--- config.mk ---
export PLATFORM = asap7
export DESIGN_NAME = chk_even_rx
export DESIGN_NICKNAME = d
export VERILOG_FILES = /design/src/rtl/chk_even_pkg.sv /design/src/rtl/even_par_calc.sv /design/src/rtl/chk_even_rx.sv
export SDC_FILE = /design/constraint.sdc
export NUM_CORES = 1
export LEC_CHECK = 0
export ABC_AREA = 1
export BUFFER_PORTS_ARGS = -buffer_cell BUFx2_ASAP7_75t_R
export CORE_MARGIN = 2.5
export CORE_UTILIZATION = 50
export CORNER = TC
export CTS_CLUSTER_SIZE = 12
export DETAILED_ROUTE_END_ITERATION = 12
export GPL_ROUTABILITY_DRIVEN = 0
export HOLD_SLACK_MARGIN = 5.0
export MAX_ROUTING_LAYER = M5
export PLACE_DENSITY = 0.86
export REMOVE_ABC_BUFFERS = 1
export SYNTH_ARGS = -nofsm -noshare
export SYNTH_HDL_FRONTEND = slang
export SYNTH_SLANG_ARGS = --single-unit
--- constraint.sdc ---
# times in ps, capacitances in fF
create_clock -name clk -period 300 [get_ports clk]
set_input_delay 60 -clock clk [delete_from_list [all_inputs] [get_ports clk]]
set_output_delay 60 -clock clk [all_outputs]
set_load 2 [all_outputs]
--- src/rtl/chk_even_pkg.sv ---
// Shared types and defaults for the even-parity serial receiver.
package chk_even_pkg;

  localparam int unsigned DATA_W_DEF = 4;
  localparam int unsigned CNT_W_DEF  = 8;

  typedef enum logic [1:0] {
    IDLE = 2'd0,
    DATA = 2'd1,
    PAR  = 2'd2,
    STOP = 2'd3
  } rx_state_t;

endpackage

--- src/rtl/even_par_calc.sv ---
// Combinational parity reduction: odd is high when the vector holds an odd number of ones.
module even_par_calc #(
  parameter int unsigned W = 5
) (
  input  logic [W-1:0] in,
  output logic         odd
);

  assign odd = ^in;

endmodule

--- src/rtl/chk_even_rx.sv ---
// Even-parity serial frame receiver: start, DATA_W bits LSB first, parity, stop.
// Define CHK_EVEN_RX_ERRCNT_EN to build the saturating rejected-frame counter.
module chk_even_rx
  import chk_even_pkg::*;
#(
  parameter int unsigned DATA_W = DATA_W_DEF,
  parameter int unsigned CNT_W  = CNT_W_DEF
) (
  input  logic              clk,
  input  logic              rst,
  input  logic              bit_en,
  input  logic              rx_in,
  output logic [DATA_W-1:0] data_out,
  output logic              data_valid,
  output logic              parity_err,
  output logic              frame_err,
  output logic [CNT_W-1:0]  err_cnt,
  output logic              busy
);

  localparam int unsigned IDX_W = (DATA_W > 1) ? $clog2(DATA_W) : 1;
  localparam logic [IDX_W-1:0] IDX_LAST = IDX_W'(DATA_W - 1);

  rx_state_t         state, state_nxt;
  logic [IDX_W-1:0]  idx;
  logic [DATA_W-1:0] sh;
  logic              par_bit;
  logic              odd;
  logic              stop_eval, bad_frame, bad_par, good_frame;

  even_par_calc #(.W(DATA_W + 1)) u_par (
    .in  ({par_bit, sh}),
    .odd (odd)
  );

  always_ff @(posedge clk) begin
    if (rst) state <= IDLE;
    else     state <= state_nxt;
  end

  always_comb begin
    state_nxt = state;
    if (bit_en) begin
      unique case (state)
        IDLE: if (!rx_in) state_nxt = DATA;
        DATA: if (idx == IDX_LAST) state_nxt = PAR;
        PAR:  state_nxt = STOP;
        STOP: state_nxt = IDLE;
        default: state_nxt = IDLE;
      endcase
    end
  end

  // Stop sample decides the frame; a low stop bit masks any parity verdict.
  always_comb begin
    busy       = (state != IDLE);
    stop_eval  = bit_en && (state == STOP);
    bad_frame  = stop_eval && !rx_in;
    bad_par    = stop_eval && rx_in && odd;
    good_frame = stop_eval && rx_in && !odd;
  end

  always_ff @(posedge clk) begin
    if (rst) begin
      idx        <= '0;
      sh         <= '0;
      par_bit    <= 1'b0;
      data_out   <= '0;
      data_valid <= 1'b0;
      parity_err <= 1'b0;
      frame_err  <= 1'b0;
    end else begin
      data_valid <= good_frame;
      parity_err <= bad_par;
      frame_err  <= bad_frame;
      if (good_frame) data_out <= sh;
      if (bit_en) begin
        unique case (state)
          IDLE: if (!rx_in) idx <= '0;
          DATA: begin
            sh[idx] <= rx_in;
            idx     <= idx + IDX_W'(1);
          end
          PAR:  par_bit <= rx_in;
          default: ;
        endcase
      end
    end
  end

`ifdef CHK_EVEN_RX_ERRCNT_EN
  logic [CNT_W-1:0] cnt;

  always_ff @(posedge clk) begin
    if (rst)
      cnt <= '0;
    else if ((bad_frame || bad_par) && (cnt != '1))
      cnt <= cnt + CNT_W'(1);
  end

  assign err_cnt = cnt;
`else
  assign err_cnt = '0;
`endif

endmodule

--- asap7_excerpts/config.mk ---
# Excerpt of asap7/config.mk
# A value set with ?= is a default, which the design's own settings replace.
export DONT_USE_CELLS          = *x1p*_ASAP7* *xp*_ASAP7*
export DONT_USE_CELLS          += SDF* ICG*
export IO_PLACER_H             ?= M4
export IO_PLACER_V             ?= M5
export MIN_ROUTING_LAYER       ?= M2
export MIN_CLK_ROUTING_LAYER   ?= M4
export MAX_ROUTING_LAYER       ?= M7
--- asap7_excerpts/tech.lef ---
# Excerpt of asap7/lef/asap7_tech_1x_201209.lef
LAYER M2
  TYPE ROUTING ;
  DIRECTION HORIZONTAL ;
  WIDTH 0.018 ;
  PITCH 0.045 0.036 ;
END M2
LAYER M3
  TYPE ROUTING ;
  DIRECTION VERTICAL ;
  PITCH 0.036 ;
  WIDTH 0.018 ;
END M3
LAYER M4
  TYPE ROUTING ;
  DIRECTION HORIZONTAL ;
  PITCH 0.048 ;
  WIDTH 0.024 ;
END M4
LAYER M5
  TYPE ROUTING ;
  DIRECTION VERTICAL ;
  PITCH 0.048 ;
  WIDTH 0.024 ;
END M5
LAYER M6
  TYPE ROUTING ;
  DIRECTION HORIZONTAL ;
  PITCH 0.064 ;
  WIDTH 0.032 ;
END M6
LAYER M7
  TYPE ROUTING ;
  DIRECTION VERTICAL ;
  PITCH 0.064 ;
  WIDTH 0.032 ;
  TYPE ROUTING ;
  DIRECTION VERTICAL ;
END M7
# Excerpt of asap7/lef/asap7sc7p5t_28_R_1x_220121a.lef
SITE asap7sc7p5t
  CLASS CORE ;
  SIZE 0.054 BY 0.270 ;
END asap7sc7p5t
--- asap7_excerpts/setRC.tcl ---
# Excerpt of asap7/setRC.tcl
# Resistance in kohm and capacitance in fF, per um of wire. Final timing uses extracted values instead.
set_layer_rc -layer M2 -resistance 4.62311E-02 -capacitance 1.84542E-01
set_layer_rc -layer M3 -resistance 3.63251E-02 -capacitance 1.53955E-01
set_layer_rc -layer M4 -resistance 2.03083E-02 -capacitance 1.89434E-01
set_layer_rc -layer M5 -resistance 1.93005E-02 -capacitance 1.71593E-01
set_layer_rc -layer M6 -resistance 1.18619E-02 -capacitance 1.76146E-01
set_layer_rc -layer M7 -resistance 1.25311E-02 -capacitance 1.47030E-01
set_wire_rc -signal -resistance 3.23151E-02 -capacitance 1.73323E-01
set_wire_rc -clock -resistance 5.13971E-02 -capacitance 1.44549E-01
--- asap7_excerpts/cells.lib ---
/* Parts of the Liberty data used for synthesis and timing (excerpt, values as in the source).
   Cells: for some kinds of gate, the type with the most instances after synthesis of run 1. It also
   covers part of the worst setup path after synthesis of run 1. Delay tables are given for some
   arcs of that path, cut to the rows and columns near its slews and loads. Further tables are
   examples, with their first few index points only. All files have the units and conditions of the
   first. Everything else is left out. */
/* asap7/lib/NLDM/asap7sc7p5t_AO_RVT_TT_nldm_211120.lib.gz */
library (asap7sc7p5t_AO_RVT_TT_nldm_211120) {
  delay_model : table_lookup;
  capacitive_load_unit (1,ff);
  leakage_power_unit : "1pW";
  time_unit : "1ps";
  voltage_unit : "1V";
  nom_temperature : 25;
  nom_voltage : 0.7;
  operating_conditions (PVT_0P7V_25C) {
    process : 1;
    temperature : 25;
    voltage : 0.7;
  }
  lu_table_template (delay_template_7x7_x1) {
    variable_1 : input_net_transition;
    variable_2 : total_output_net_capacitance;
  }
  cell (AOI21x1_ASAP7_75t_R) {
    area : 0.11664;
    pin (Y) {
      direction : output;
      function : "(!A1 * !B) + (!A2 * !B)";
      timing () {
        related_pin : "A1";
        timing_sense : negative_unate;
        timing_type : combinational;
        cell_fall (delay_template_7x7_x1) {
          index_1 ("10, 20, 40");
          index_2 ("5.76, 11.52");
          values ( \
            "24.0835, 40.409", \
            "27.3657, 43.7184", \
            "34.2292, 50.5157" \
          );
        }
      }
    }
    pin (A1) {
      direction : input;
      capacitance : 1.11252;
    }
    pin (A2) {
      direction : input;
      capacitance : 0.963289;
    }
    pin (B) {
      direction : input;
      capacitance : 1.13437;
    }
  }
}
/* asap7/lib/NLDM/asap7sc7p5t_INVBUF_RVT_TT_nldm_220122.lib.gz */
library (asap7sc7p5t_INVBUF_RVT_TT_nldm_211120) {
  power_lut_template (power_template_7x7_x1) {
    variable_1 : input_transition_time;
    variable_2 : total_output_net_capacitance;
  }
  cell (INVx1_ASAP7_75t_R) {
    area : 0.04374;
    leakage_power () {
      value : 51.1588;
    }
    pin (Y) {
      direction : output;
      function : "!A";
      internal_power () {
        related_pin : "A";
        rise_power (power_template_7x7_x1) {
          index_1 ("5, 10, 20");
          index_2 ("0.72, 1.44, 2.88");
          values ( \
            "0.121576, 0.124757, 0.126906", \
            "0.116237, 0.119238, 0.120157", \
            "0.114365, 0.116262, 0.120033" \
          );
        }
      }
    }
    pin (A) {
      direction : input;
      capacitance : 0.619928;
    }
  }
}
/* asap7/lib/NLDM/asap7sc7p5t_OA_RVT_TT_nldm_211120.lib.gz */
library (asap7sc7p5t_OA_RVT_TT_nldm_211120) {
  lu_table_template (delay_template_7x7_x1) {
    variable_1 : input_net_transition;
    variable_2 : total_output_net_capacitance;
  }
  cell (OAI21x1_ASAP7_75t_R) {
    area : 0.11664;
    pin (Y) {
      direction : output;
      function : "(!A1 * !A2) + (!B)";
      timing () {
        related_pin : "A1";
        timing_sense : negative_unate;
        timing_type : combinational;
        cell_rise (delay_template_7x7_x1) {
          index_1 ("10, 20");
          index_2 ("0.72, 1.44, 2.88");
          values ( \
            "11.8486, 14.727, 20.4185", \
            "14.9952, 18.023, 23.7343" \
          );
        }
      }
    }
    pin (A1) {
      direction : input;
      capacitance : 1.1124;
    }
    pin (A2) {
      direction : input;
      capacitance : 0.952497;
    }
    pin (B) {
      direction : input;
      capacitance : 1.25069;
    }
  }
}
/* asap7/lib/NLDM/asap7sc7p5t_SEQ_RVT_TT_nldm_220123.lib */
library (asap7sc7p5t_SEQ_RVT_TT_nldm_220123) {
  lu_table_template (delay_template_7x7) {
    variable_1 : input_net_transition;
    variable_2 : total_output_net_capacitance;
  }
  power_lut_template (passive_power_template_7x1) {
    variable_1 : input_transition_time;
  }
  cell (DFFHQNx1_ASAP7_75t_R) {
    area : 0.2916;
    leakage_power () {
      value : 229.737;
    }
    pin (QN) {
      direction : output;
      function : "IQN";
      timing () {
        related_pin : "CLK";
        timing_sense : non_unate;
        timing_type : rising_edge;
        cell_rise (delay_template_7x7) {
          index_1 ("5, 10");
          index_2 ("1.44, 2.88, 5.76");
          values ( \
            "51.7585, 59.6949, 73.0025", \
            "53.4897, 61.4278, 74.7336" \
          );
        }
      }
    }
    pin (CLK) {
      direction : input;
      capacitance : 0.474736;
      internal_power () {
        when : "(!D * !QN)";
        fall_power (passive_power_template_7x1) {
          index_1 ("5, 10");
          values ( \
            "0.573837, 0.570405" \
          );
        }
      }
    }
    pin (D) {
      direction : input;
      capacitance : 0.558822;
    }
    ff (IQN,IQNN) {
      clocked_on : "CLK";
      next_state : "!D";
    }
  }
}
/* asap7/lib/NLDM/asap7sc7p5t_SIMPLE_RVT_TT_nldm_211120.lib.gz */
library (asap7sc7p5t_SIMPLE_RVT_TT_nldm_211120) {
  lu_table_template (delay_template_7x7_x1) {
    variable_1 : input_net_transition;
    variable_2 : total_output_net_capacitance;
  }
  cell (AND2x2_ASAP7_75t_R) {
    area : 0.08748;
    pin (Y) {
      direction : output;
      function : "(A * B)";
      timing () {
        related_pin : "B";
        timing_sense : positive_unate;
        timing_type : combinational;
        cell_fall (delay_template_7x7_x1) {
          index_1 ("40, 80, 160");
          index_2 ("1.44, 2.88");
          values ( \
            "30.8326, 34.0313", \
            "39.9316, 43.3393", \
            "52.7046, 56.5145" \
          );
        }
      }
    }
    pin (A) {
      direction : input;
      capacitance : 0.483326;
    }
    pin (B) {
      direction : input;
      capacitance : 0.526322;
    }
  }
  cell (NAND2x1_ASAP7_75t_R) {
    area : 0.08748;
    leakage_power () {
      value : 91.2355;
    }
    pin (Y) {
      direction : output;
      function : "(!A) + (!B)";
    }
    pin (A) {
      direction : input;
      capacitance : 0.990183;
    }
    pin (B) {
      direction : input;
      capacitance : 0.990331;
    }
  }
}
Word level (Yosys, flattened, before mapping)
Cells that the tools add are included.
{ "totals": {"in_bits": 4, "register_bits": 16, "out_inout_bits": 16, "wordCells": 41} }
{ "classes": {"n_mux": 8, "reduce_logical": 16, "add_sub_neg": 1, "magnitude_cmp": 2, "n_eq_ne": 6} }
{ "ops": {"columns": ["op", "count"], "rows": [
  ["2-bit one-hot mux with 4 select lines", 1],
  ["2-bit == test (second input constant)", 3],
  ["1-bit logical AND", 6],
  ["2-bit two-way mux", 3],
  ["3-bit AND reduction", 2],
  ["5-bit XOR reduction", 1],
  ["4-bit bitwise mux", 1],
  ["2-bit != test (second input constant)", 2],
  ["2-bit one-hot mux with 2 select lines", 1],
  ["2-bit AND reduction", 2],
  ["2-bit nonzero test", 2],
  ["2-bit by 3-bit less-than comparator with 1-bit output (second input constant)", 1],
  ["2-bit by 1-bit adder with 2-bit output (second input constant)", 1],
  ["1-bit demux with 2-bit select", 1],
  ["2-bit by 1-bit == test with 1-bit output (second input constant)", 1],
  ["2-bit by 1-bit >= comparator with 1-bit output (second input constant)", 1],
  ["1-bit logical NOT", 2],
  ["2-bit logical NOT", 1],
  ["1-bit two-way mux", 1]
]} }

Logic depth before layout (Yosys ltp)
Gate-level depths: netlist of run 1.
{ "depth": {"word_depth": 5, "mapped_depth": 7, "mapped_depth_nobuf": 7} }

Modules after synthesis
From an unflattened synthesis of run 1, not the netlist that was laid out.
{ "hier_totals": {"cells_unflattened": 120, "area_unflattened_um2": 14.697} }
{ "modules_own_cells": {"columns": ["module", "area_per_inst_um2", "cells_per_inst", "instances", "seq_area_each_um2"], "rows": [
  ["chk_even_rx", 13.122, 106, 1, 4.666],
  ["even_par_calc", 1.575, 14, 1, 0.000]
]} }

Worst setup path before layout of run 1
OpenSTA, ideal clock, no wires.
{ "synth_timing": {"kind": "flip-flop to flip-flop", "start": "register par_bit", "end": "register data_out[0]", "stages_incl_launch_ff": 7, "arrival_ps": 208.8, "slack_ps": 70.7, "setup_time_ps": 20.6, "required_time_ps": 279.4, "period_less_slack_ps": 229.3, "cell_sequence": "DFFHQNx1 -> XOR2x1 -> NOR2x1 -> OAI21x1 -> AOI21x1 -> AND2x2 -> NOR2x2"} }
{ "synth_via": {"elab_chain_len": 3} }
{ "synth_rtl": {"columns": ["element", "line_no", "rtl"], "rows": [
  ["start, declared", "chk_even_rx.sv:27", "logic par_bit;"],
  ["start signal, assigned", "chk_even_rx.sv:84", "PAR: par_bit <= rx_in;"],
  ["5-bit XOR reduction", "even_par_calc.sv:9", "assign odd = ^in;"],
  ["1-bit logical NOT", "chk_even_rx.sv:60", "good_frame = stop_eval && rx_in && !odd;"],
  ["1-bit logical AND", "chk_even_rx.sv:60", null],
  ["end signal, assigned", "chk_even_rx.sv:76", "if (good_frame) data_out <= sh;"],
  ["end, declared", "chk_even_rx.sv:13", "output logic [DATA_W-1:0] data_out,"]
]} }
Every way passes these cells.
A chain may end at the register's enable or synchronous reset.

Final worst setup path of run 1
{ "layout_timing": {"start": "register sh[1]", "end": "register data_out[1]"} }
{ "layout_via": {"elab_chain_len": 3} }
{ "layout_rtl": {"columns": ["element", "line_no", "rtl"], "rows": [
  ["start, declared", "chk_even_rx.sv:26", "logic [DATA_W-1:0] sh;"],
  ["start signal, assigned by index", "chk_even_rx.sv:81", "sh[idx] <= rx_in;"],
  ["5-bit XOR reduction", "even_par_calc.sv:9", null],
  ["1-bit logical NOT", "chk_even_rx.sv:60", null],
  ["1-bit logical AND", "chk_even_rx.sv:60", null]
]} }
Several ways; a longest one is shown, not always the timed one.

Cells and area after synthesis of run 1, for the excerpt's cell types
{ "synth_cells_by_type": {"columns": ["cell", "count", "area_um2"], "rows": [
  ["INVx1", 18, 0.787],
  ["DFFHQNx1", 16, 4.666],
  ["NAND2x1", 9, 0.787],
  ["AOI21x1", 6, 0.700],
  ["OAI21x1", 6, 0.700],
  ["AND2x2", 6, 0.525],
  ["other types (15)", 44, 4.593],
  ["all cells", 105, 12.758]
]} }

Worst setup path after synthesis of run 1, arc by arc
OpenSTA, ideal clock, no wires.
{ "synth_path_start": {"kind": "flip-flop to flip-flop", "launch_clock_arrival_ps": 0.0} }
{ "synth_arcs": {"columns": ["cell", "pins", "edges", "in_slew_ps", "fanout", "load_fF", "arc_delay_ps", "out_arrival_ps"], "rows": [
  ["DFFHQNx1", "CLK to QN", "rise to rise", 0.0, 5, 4.92, 67.4, 67.4],
  ["XOR2x1", "A to Y", "rise to rise", 53.9, 2, 2.01, 34.3, 101.8],
  ["NOR2x1", "B to Y", "rise to fall", 30.9, 1, 1.10, 15.6, 117.4],
  ["OAI21x1", "A1 to Y", "fall to rise", 17.3, 2, 1.65, 18.0, 135.3],
  ["AOI21x1", "A1 to Y", "rise to fall", 23.4, 9, 6.44, 30.5, 165.8],
  ["AND2x2", "B to Y", "fall to fall", 45.8, 1, 1.93, 33.2, 199.0],
  ["NOR2x2", "A to Y", "fall to rise", 12.6, 1, 0.56, 9.7, 208.8]
]} }
{ "synth_capture": {"arrival_ps": 208.8, "required_time_ps": 279.4, "slack_ps": 70.7} }

==> results of run 1 <==
-- path summary, 6_finish.rpt --
path | start | to | slack, ps | cells past startpoint
setup / recovery | sh[1] | data_out[1] | 54 | 6
hold / removal | rst | state[1] | 35 | 2
setup reg to reg | sh[1] | data_out[1] | 54 | 6
hold reg to reg | idx[1] | idx[1] | 66 | 1
-- cell type report --
| class | count | area share [%] |
|---|---|---|
| clock buffers | 4 | 2.33 |
| inverters | 18 | 5.47 |
| multi-input cells | 60 | 44.9 |
| flip-flops and latches | 16 | 32.4 |
| well taps | 34 | 6.89 |
| tie cells | 8 | 2.43 |
| repair buffers | 11 | 5.57 |
-- flip-flops by register name, indices dropped and copies added (netlist names) --
name,count
data_out,4
par_bit,1
sh,4
state,2
frame_err,1
parity_err,1
idx,2
data_valid,1
-- power breakdown --
part | switching [mW] | internal (mW)
logic | 0.0101 | 0.00581
clock network | 0.0199 | 0.0164
registers | 0.00173 | 0.0648
total | 0.0318 | 0.0870
-- worst max-delay path: cells and delay by family, from the launching register on --
family / cells / cell delay (ps)
flops: 1 / 82
compound gates: 2 / 53
simple gates: 3 / 63
xor+xnor: 1 / 36
-- cells by family (layout without fill, tap and decap cells) --
kind of cell	count (synthesis)	count (layout)	share of synthesized area [%]
AND/OR/NAND/NOR	32	32	24.5
buffers and inverters	28	33	12.5
AO/OA/AOI/OAI	25	25	22.3
flip-flops	16	16	36.6
XOR/XNOR	3	3	3.89
other	1	8	0.343
-- through the flow --
step	hold slack, ps	power (mW)	setup WS, ps	cell area (µm²)	utilization, %
after detailed placement	66.4	0.0850	53.3	14.1	61.6
after global routing	33.3	0.123	43.6	14.4	63.1
after global placement	66.9	0.0847	60.3	14.1	61.6
after floorplan	54.7	0.0815	67.4	12.3	-
final	35.2	0.119	53.7	14.4	63.1
after CTS	34.2	0.119	53.2	14.4	63.1
-- metal layers --
metal / part of all wire, % / GRT usage [%] / vias to the layer above
M5: 3.9 / 1.02 / 0
M6: 0 / - / 0
M7: 0 / - / -
M2: 36 / 5.24 / 395
M4: 11 / 1.94 / 11
M1: - / - / 340
M3: 48 / 5.54 / 28
-- cell usage in the layout (no fill, tap or decap), types with 2 or more instances in the layout --
cell       n
XNOR2x2    2
OA21x2     7
AOI21x1    6
BUFx2     14
NOR2x1     4
AND2x2     6
TIELOx1    8
DFFHQNx1  16
OR3x1      5
OA211x2    3
AO21x1     2
INVx1     18
AND3x1     2
NOR2x2     4
NAND2x1    9
OAI21x1    6
==> out/results.tsv, run 1 <==
metric	value	unit
Worst-path clk slew	29	ps
root buf cell	BUFx2	
M3 wire length	99	µm
Tightest Hold Check Type	in2reg	
HPWL after DPL	179	µm
Total GRT Usage	3.66	%
Die Area	101	µm²
Synth warnings	1	
largest area contributor in the netlist	DFFHQNx1	
wire per inst	1.36	µm
outcome	finished clean	
Longest Clk Path Bufs	2	
register bit total from synthesis	16	
area of the multi-input gates	6.46	µm²
vias in the first global route	853	
# IOs	20	
FILL cells	135	
Least-Margin Pin Slew	94.7	ps
wl on M2	74	µm
Max Clock Skew	3.00	ps
first-pass GRT wire length	357	µm
RSZ-0062 raised after global routing	no	
WL M4	22	µm
area delta synth->final	12.8	%
Via density	5.13	
pin count of the biggest net entering global routing	11	
vias	774	
Worst Path Class, Setup	reg2reg	
Fin Setup TNS	0	ps
Iter 0 DRT Violations	26	
worst endpoint required time	332	ps
slowest CP cell	DFFHQNx1	
Top FF cell, synth	DFFHQNx1	
Detailed Route WL	205	µm
cell with the most instances after synthesis	INVx1	
critical path arrival	278	ps
relative slew slack	70.4	%
first drt pass iteration count	2	
Final Cycle Share	82.1	%
top post-synthesis cells by area	DFFHQNx1, INVx1, NAND2x1, OA21x2, AOI21x1	
worst-skew pair later-pin latency	44	ps
IO buf count	11	
FMAX	4.06	GHz
Final setup viols	0	
Max IR drop VDD	2.73	mV
cts hold-fix bufs	0	
detailed-route DRC error count	0	
Storage cell area	4.67	µm²
startpoint types	flip-flop	
PD cells	8250	nW/µm²
CTS sink count	16	
CP Max Fanout	9	
max_cap viols	0	
core area	22.8	µm²
max incr delay on CP	82	ps
Mapped Area	12.8	µm²
gr ovfl total	0	
min cycle time layout	246	ps
Starting Density	55.9	%
Final Hold Viols	0	
Inserted Clock Buffers	3	
Lkg Pwr	12.8	nW
Distinct cells, synth	21	
H-tree depth	1	
CTS tree	done	
Yosys top cell area share	36.6	%
Avg Synthesized Cell Area	0.122	µm²
max-slew violations	0	
row cnt	17	
asr flop ratio synth	0	%
synthesized netlist cell count	105	
share of layout cells above drive strength 1	31.6	%
# diodes	0	
cells along the critical path	XOR2x1 > NOR2x1 > OAI21x1 > AOI21x1 > AND2x2 > NOR2x2	
crit end category	flip-flop	
Die Y	10.1	µm
nets	122	
Die Wd	10.1	µm
most frequent cells after synthesis	INVx1, DFFHQNx1, BUFx2, NAND2x1, OA21x2	
Placed Cells	147	
fin cells	151	
Post-CTS Resized	0	
Routed Antenna Nets	0	
Seq/Total Area, Yosys	36.6	%
post-CTS setup buffers	0	
No activity file was read; power rests on OpenSTA's default activity.
==> run 2, diff against run 1 <==
Clock period 300 ps to 230 ps, I/O delays scaled along.
==> out/results.tsv, run 2 (synthesis results as in run 1) <==
metric	value	unit
row cnt	17	
Sw Share	27.0	%
IO buf count	11	
Worst-path clk slew	29	ps
sw power	0.0426	mW
Starting Density	55.9	%
worst endpoint required time	262	ps
leading registers by flop count	data_out x4, sh x4	
Max IR drop VDD	4.12	mV
Inserted Clock Buffers	3	
share of layout cells above drive strength 1	38.1	%
Worst Path Class, Setup	reg2reg	
area post-placement	14.8	µm²
# IOs	20	
H-tree depth	1	
Max Clock Skew	3.04	ps
outcome	finished clean	
Routed Antenna Nets	0	
CP Max Fanout	5	
min cycle time layout	225	ps
Die Y	10.1	µm
relative slew slack	70.5	%
most common cell after layout, fill and taps aside	INVx1	
Longest Clk Path Bufs	2	
Die Area	101	µm²
vias in the first global route	836	
most frequent cells in the layout	INVx1, BUFx2, DFFHQNx1	
Layout Utilization	66.9	%
Logic pwr share	15.1	%
max incr delay on CP	77	ps
max-slew violations	0	
setup ws final	5.11	ps
R2R depth	6	
RSZ-0062 raised after global routing	yes	
Placed Cells	155	
CTS sink count	16	
FILL cells	135	
nets	131	
critical path arrival	257	ps
gr ovfl total	0	
Fin Setup TNS	0	ps
first drt pass iteration count	2	
detailed-route DRC error count	0	
area delta synth->final	19.5	%
Final Hold Viols	0	
first-pass GRT wire length	369	µm
Total GRT Usage	3.82	%
core area	22.8	µm²
root buf cell	BUFx2	
Int Power	0.115	mW
cells along the critical path	XNOR2x2 > NOR2x1 > OAI21x1 > AOI21x1 > AND2x2 > NOR2x2	
Least-Margin Pin Slew	94.4	ps
Tightest Hold Check Type	in2reg	
worst-skew pair later-pin latency	44	ps
Die Wd	10.1	µm
crit end category	flip-flop	
vias	820	
pin count of the biggest net entering global routing	11	
Lkg Pwr	14.6	nW
clock network fraction of design power	30.3	%
HPWL after DPL	187	µm
fin cells	160	
FMAX	4.45	GHz
Iter 0 DRT Violations	28	
CTS tree	done	
max_cap viols	0	
startpoint types	flip-flop	
Reg power frac	54.6	%
# diodes	0	
Via density	5.13	
Tot Pwr	0.158	mW
Detailed Route WL	226	µm
pre-CTS setup slack	-9.54	ps
Final Cycle Share	97.8	%
wire per inst	1.41	µm
PD cells	10400	nW/µm²
Final setup viols	0	
hold slack	20.4	ps
hold depth	2	
slowest CP cell	DFFHQNx2	
Final Cell Area	15.3	µm²
==> run 2: path summary, 6_finish.rpt <==
check / to / from / slack, ps
max reg2reg: data_out[2] / par_bit / 5
min: state[1] / rst / 20
max: data_out[2] / par_bit / 5
min reg2reg: idx[1] / idx[1] / 67
==> run 2: routing by layer <==
metal | vias up | wire length (µm) | global-route usage (%)
M2 | 410 | 68 | 5.10
M1 | 360 | - | -
M7 | - | 0 | -
M5 | 0 | 8 | 0.897
M3 | 38 | 118 | 6.21
M6 | 0 | 0 | -
M4 | 12 | 30 | 2.06
==> run 2: timing repair <==
item | CTS | global route
hold buffers | 0 | 0
cloned | 1 | 0
endpoints found under the setup margin | 5 | 6
gates resized for setup | 0 | 3
setup buffers | 0 | 0
pin swaps | 3 | 4
==> run 2: cell type report <==
type                       count  area [µm²]  share of cell area [%]
tie                            8       0.350                    2.29
timing repair buffer          19        1.50                    9.85
tap                           34       0.991                    6.50
clock buffer                   4       0.335                    2.20
inverter                      18       0.802                    5.26
sequential                    16        4.69                    30.8
multi-input combinational     61        6.58                    43.1
==> run 2: power by group through the flow <==
stage                     clock network, mW  registers [mW]  logic [mW]
final                                0.0478          0.0862      0.0239
after floorplan                           0          0.0902      0.0161
after global placement                    0          0.0896      0.0230
after global routing                 0.0520          0.0863      0.0253
after detailed placement                  0          0.0897      0.0233
after CTS                            0.0489          0.0860      0.0237
==> run 2: critical path, delay by kind of cell, from the launching register on <==
| family | cells | cell delay (ps) |
|---|---|---|
| DFF | 1 | 77 |
| and+or+nand+nor | 3 | 51 |
| AOI/OAI and AO/OA | 2 | 48 |
| xor gates and xnor gates | 1 | 36 |
==> run 3, diff against run 2 <==
Settings changed: CORE_MARGIN 2.5 to 2.
==> out/results.tsv, run 3 (synthesis results as in run 1) <==
metric	value	unit
min cycle time layout	228	ps
first drt pass iteration count	2	
fin cells	163	
row cnt	18	
hold slack	20.5	ps
Iter 0 DRT Violations	9	
Tot Pwr	0.158	mW
Die Y	9.05	µm
HPWL after DPL	175	µm
vias in the first global route	869	
first-pass GRT wire length	355	µm
Least-Margin Pin Slew	90.2	ps
most frequent cells in the layout	INVx1, DFFHQNx1, BUFx2	
Final Cycle Share	99.3	%
CTS tree	done	
vias	819	
core area	24.1	µm²
share of layout cells above drive strength 1	37.8	%
Max IR drop VDD	4.60	mV
outcome	finished clean	
slowest CP cell	DFFHQNx1	
Final setup viols	0	
wire per inst	1.27	µm
gr ovfl total	0	
# diodes	0	
Max Clock Skew	3.36	ps
max incr delay on CP	71	ps
critical path arrival	260	ps
relative slew slack	71.8	%
Die Area	81.9	µm²
pre-CTS setup slack	-9.25	ps
Die Wd	9.05	µm
Lkg Pwr	14.7	nW
cts hold-fix bufs	0	
worst-skew pair later-pin latency	44	ps
Starting Density	52.8	%
root buf cell	BUFx2	
pin count of the biggest net entering global routing	11	
CTS sink count	16	
area post-placement	14.8	µm²
max-slew violations	0	
crit end category	flip-flop	
detailed-route DRC error count	0	
Detailed Route WL	207	µm
RSZ-0062 raised after global routing	yes	
Worst-path clk slew	29	ps
PD cells	10300	nW/µm²
Placed Cells	157	
area delta synth->final	20.6	%
IO buf count	11	
Inserted Clock Buffers	3	
startpoint types	flip-flop	
Final Hold Viols	0	
setup ws final	1.71	ps
cells along the critical path	BUFx3 > NOR2x1 > OAI21x1 > NAND3x1 > AOI21x1 > AND2x2 > NOR2x2	
Via density	5.02	
hold depth	2	
max_cap viols	0	
Worst Path Class, Setup	reg2reg	
R2R depth	7	
Tightest Hold Check Type	in2reg	
FMAX	4.38	GHz
Routed Antenna Nets	0	
Fin Setup TNS	0	ps
Final Cell Area	15.4	µm²
Layout Utilization	63.7	%
Longest Clk Path Bufs	2	
nets	132	
Total GRT Usage	4.38	%
# IOs	20	
CP Max Fanout	5	
leading registers by flop count	data_out x4, sh x4	
worst endpoint required time	262	ps
H-tree depth	1	
most common cell after layout, fill and taps aside	INVx1	
-- run 3: changes by cell type in the layout (fill, tap and decap cells not counted) --
cell	previous run	this run
BUFx3	8	9
DFFHQNx1	14	15
DFFHQNx2	2	1
-- run 3: power by group --
part	switching (mW)	total, mW	internal, mW	leakage (nW)
Combinational	0.0146	0.0241	0.00946	10.8
Clock	0.0262	0.0476	0.0214	0.341
Sequential	0.00151	0.0860	0.0845	3.57
-- run 3: cell type report --
class	count	area, µm²
fill	127	8.76
multi-input combinational	61	6.58
sequential	16	4.68
timing repair buffer	20	1.59
tap	36	1.05
inverter	18	0.802
tie	8	0.350
clock buffer	4	0.335
-- run 3: metal layers --
metal / global-route usage (%) / up-vias / routed length, µm
M7: - / - / 0
M6: - / 0 / 0
M5: 1.50 / 0 / 7
M4: 1.83 / 6 / 22
M3: 6.51 / 32 / 97
M2: 6.67 / 420 / 79
M1: - / 361 / -
-- run 3: final timing paths --
path | startpoint | endpoint | slack (ps)
setup / recovery | par_bit | data_out[0] | 2
setup reg to reg | par_bit | data_out[0] | 2
hold / removal | rst | state[1] | 21
hold reg to reg | idx[1] | idx[1] | 67
-- run 3: worst max-delay path, delay by kind of cell, from the launching register on --
kind | cells | cell delay [ps]
AO/OA/AOI/OAI | 2 | 36
flip-flops | 1 | 71
buffers and inverters | 1 | 29
AND/OR/NAND/NOR | 4 | 79
-- run 3: repair_timing --
action / CTS / global route
pin swaps: 3 / 2
gates resized for setup: 0 / 2
setup buffers: 0 / 1
cloned: 1 / 0
setup endpoints to repair: 5 / 7
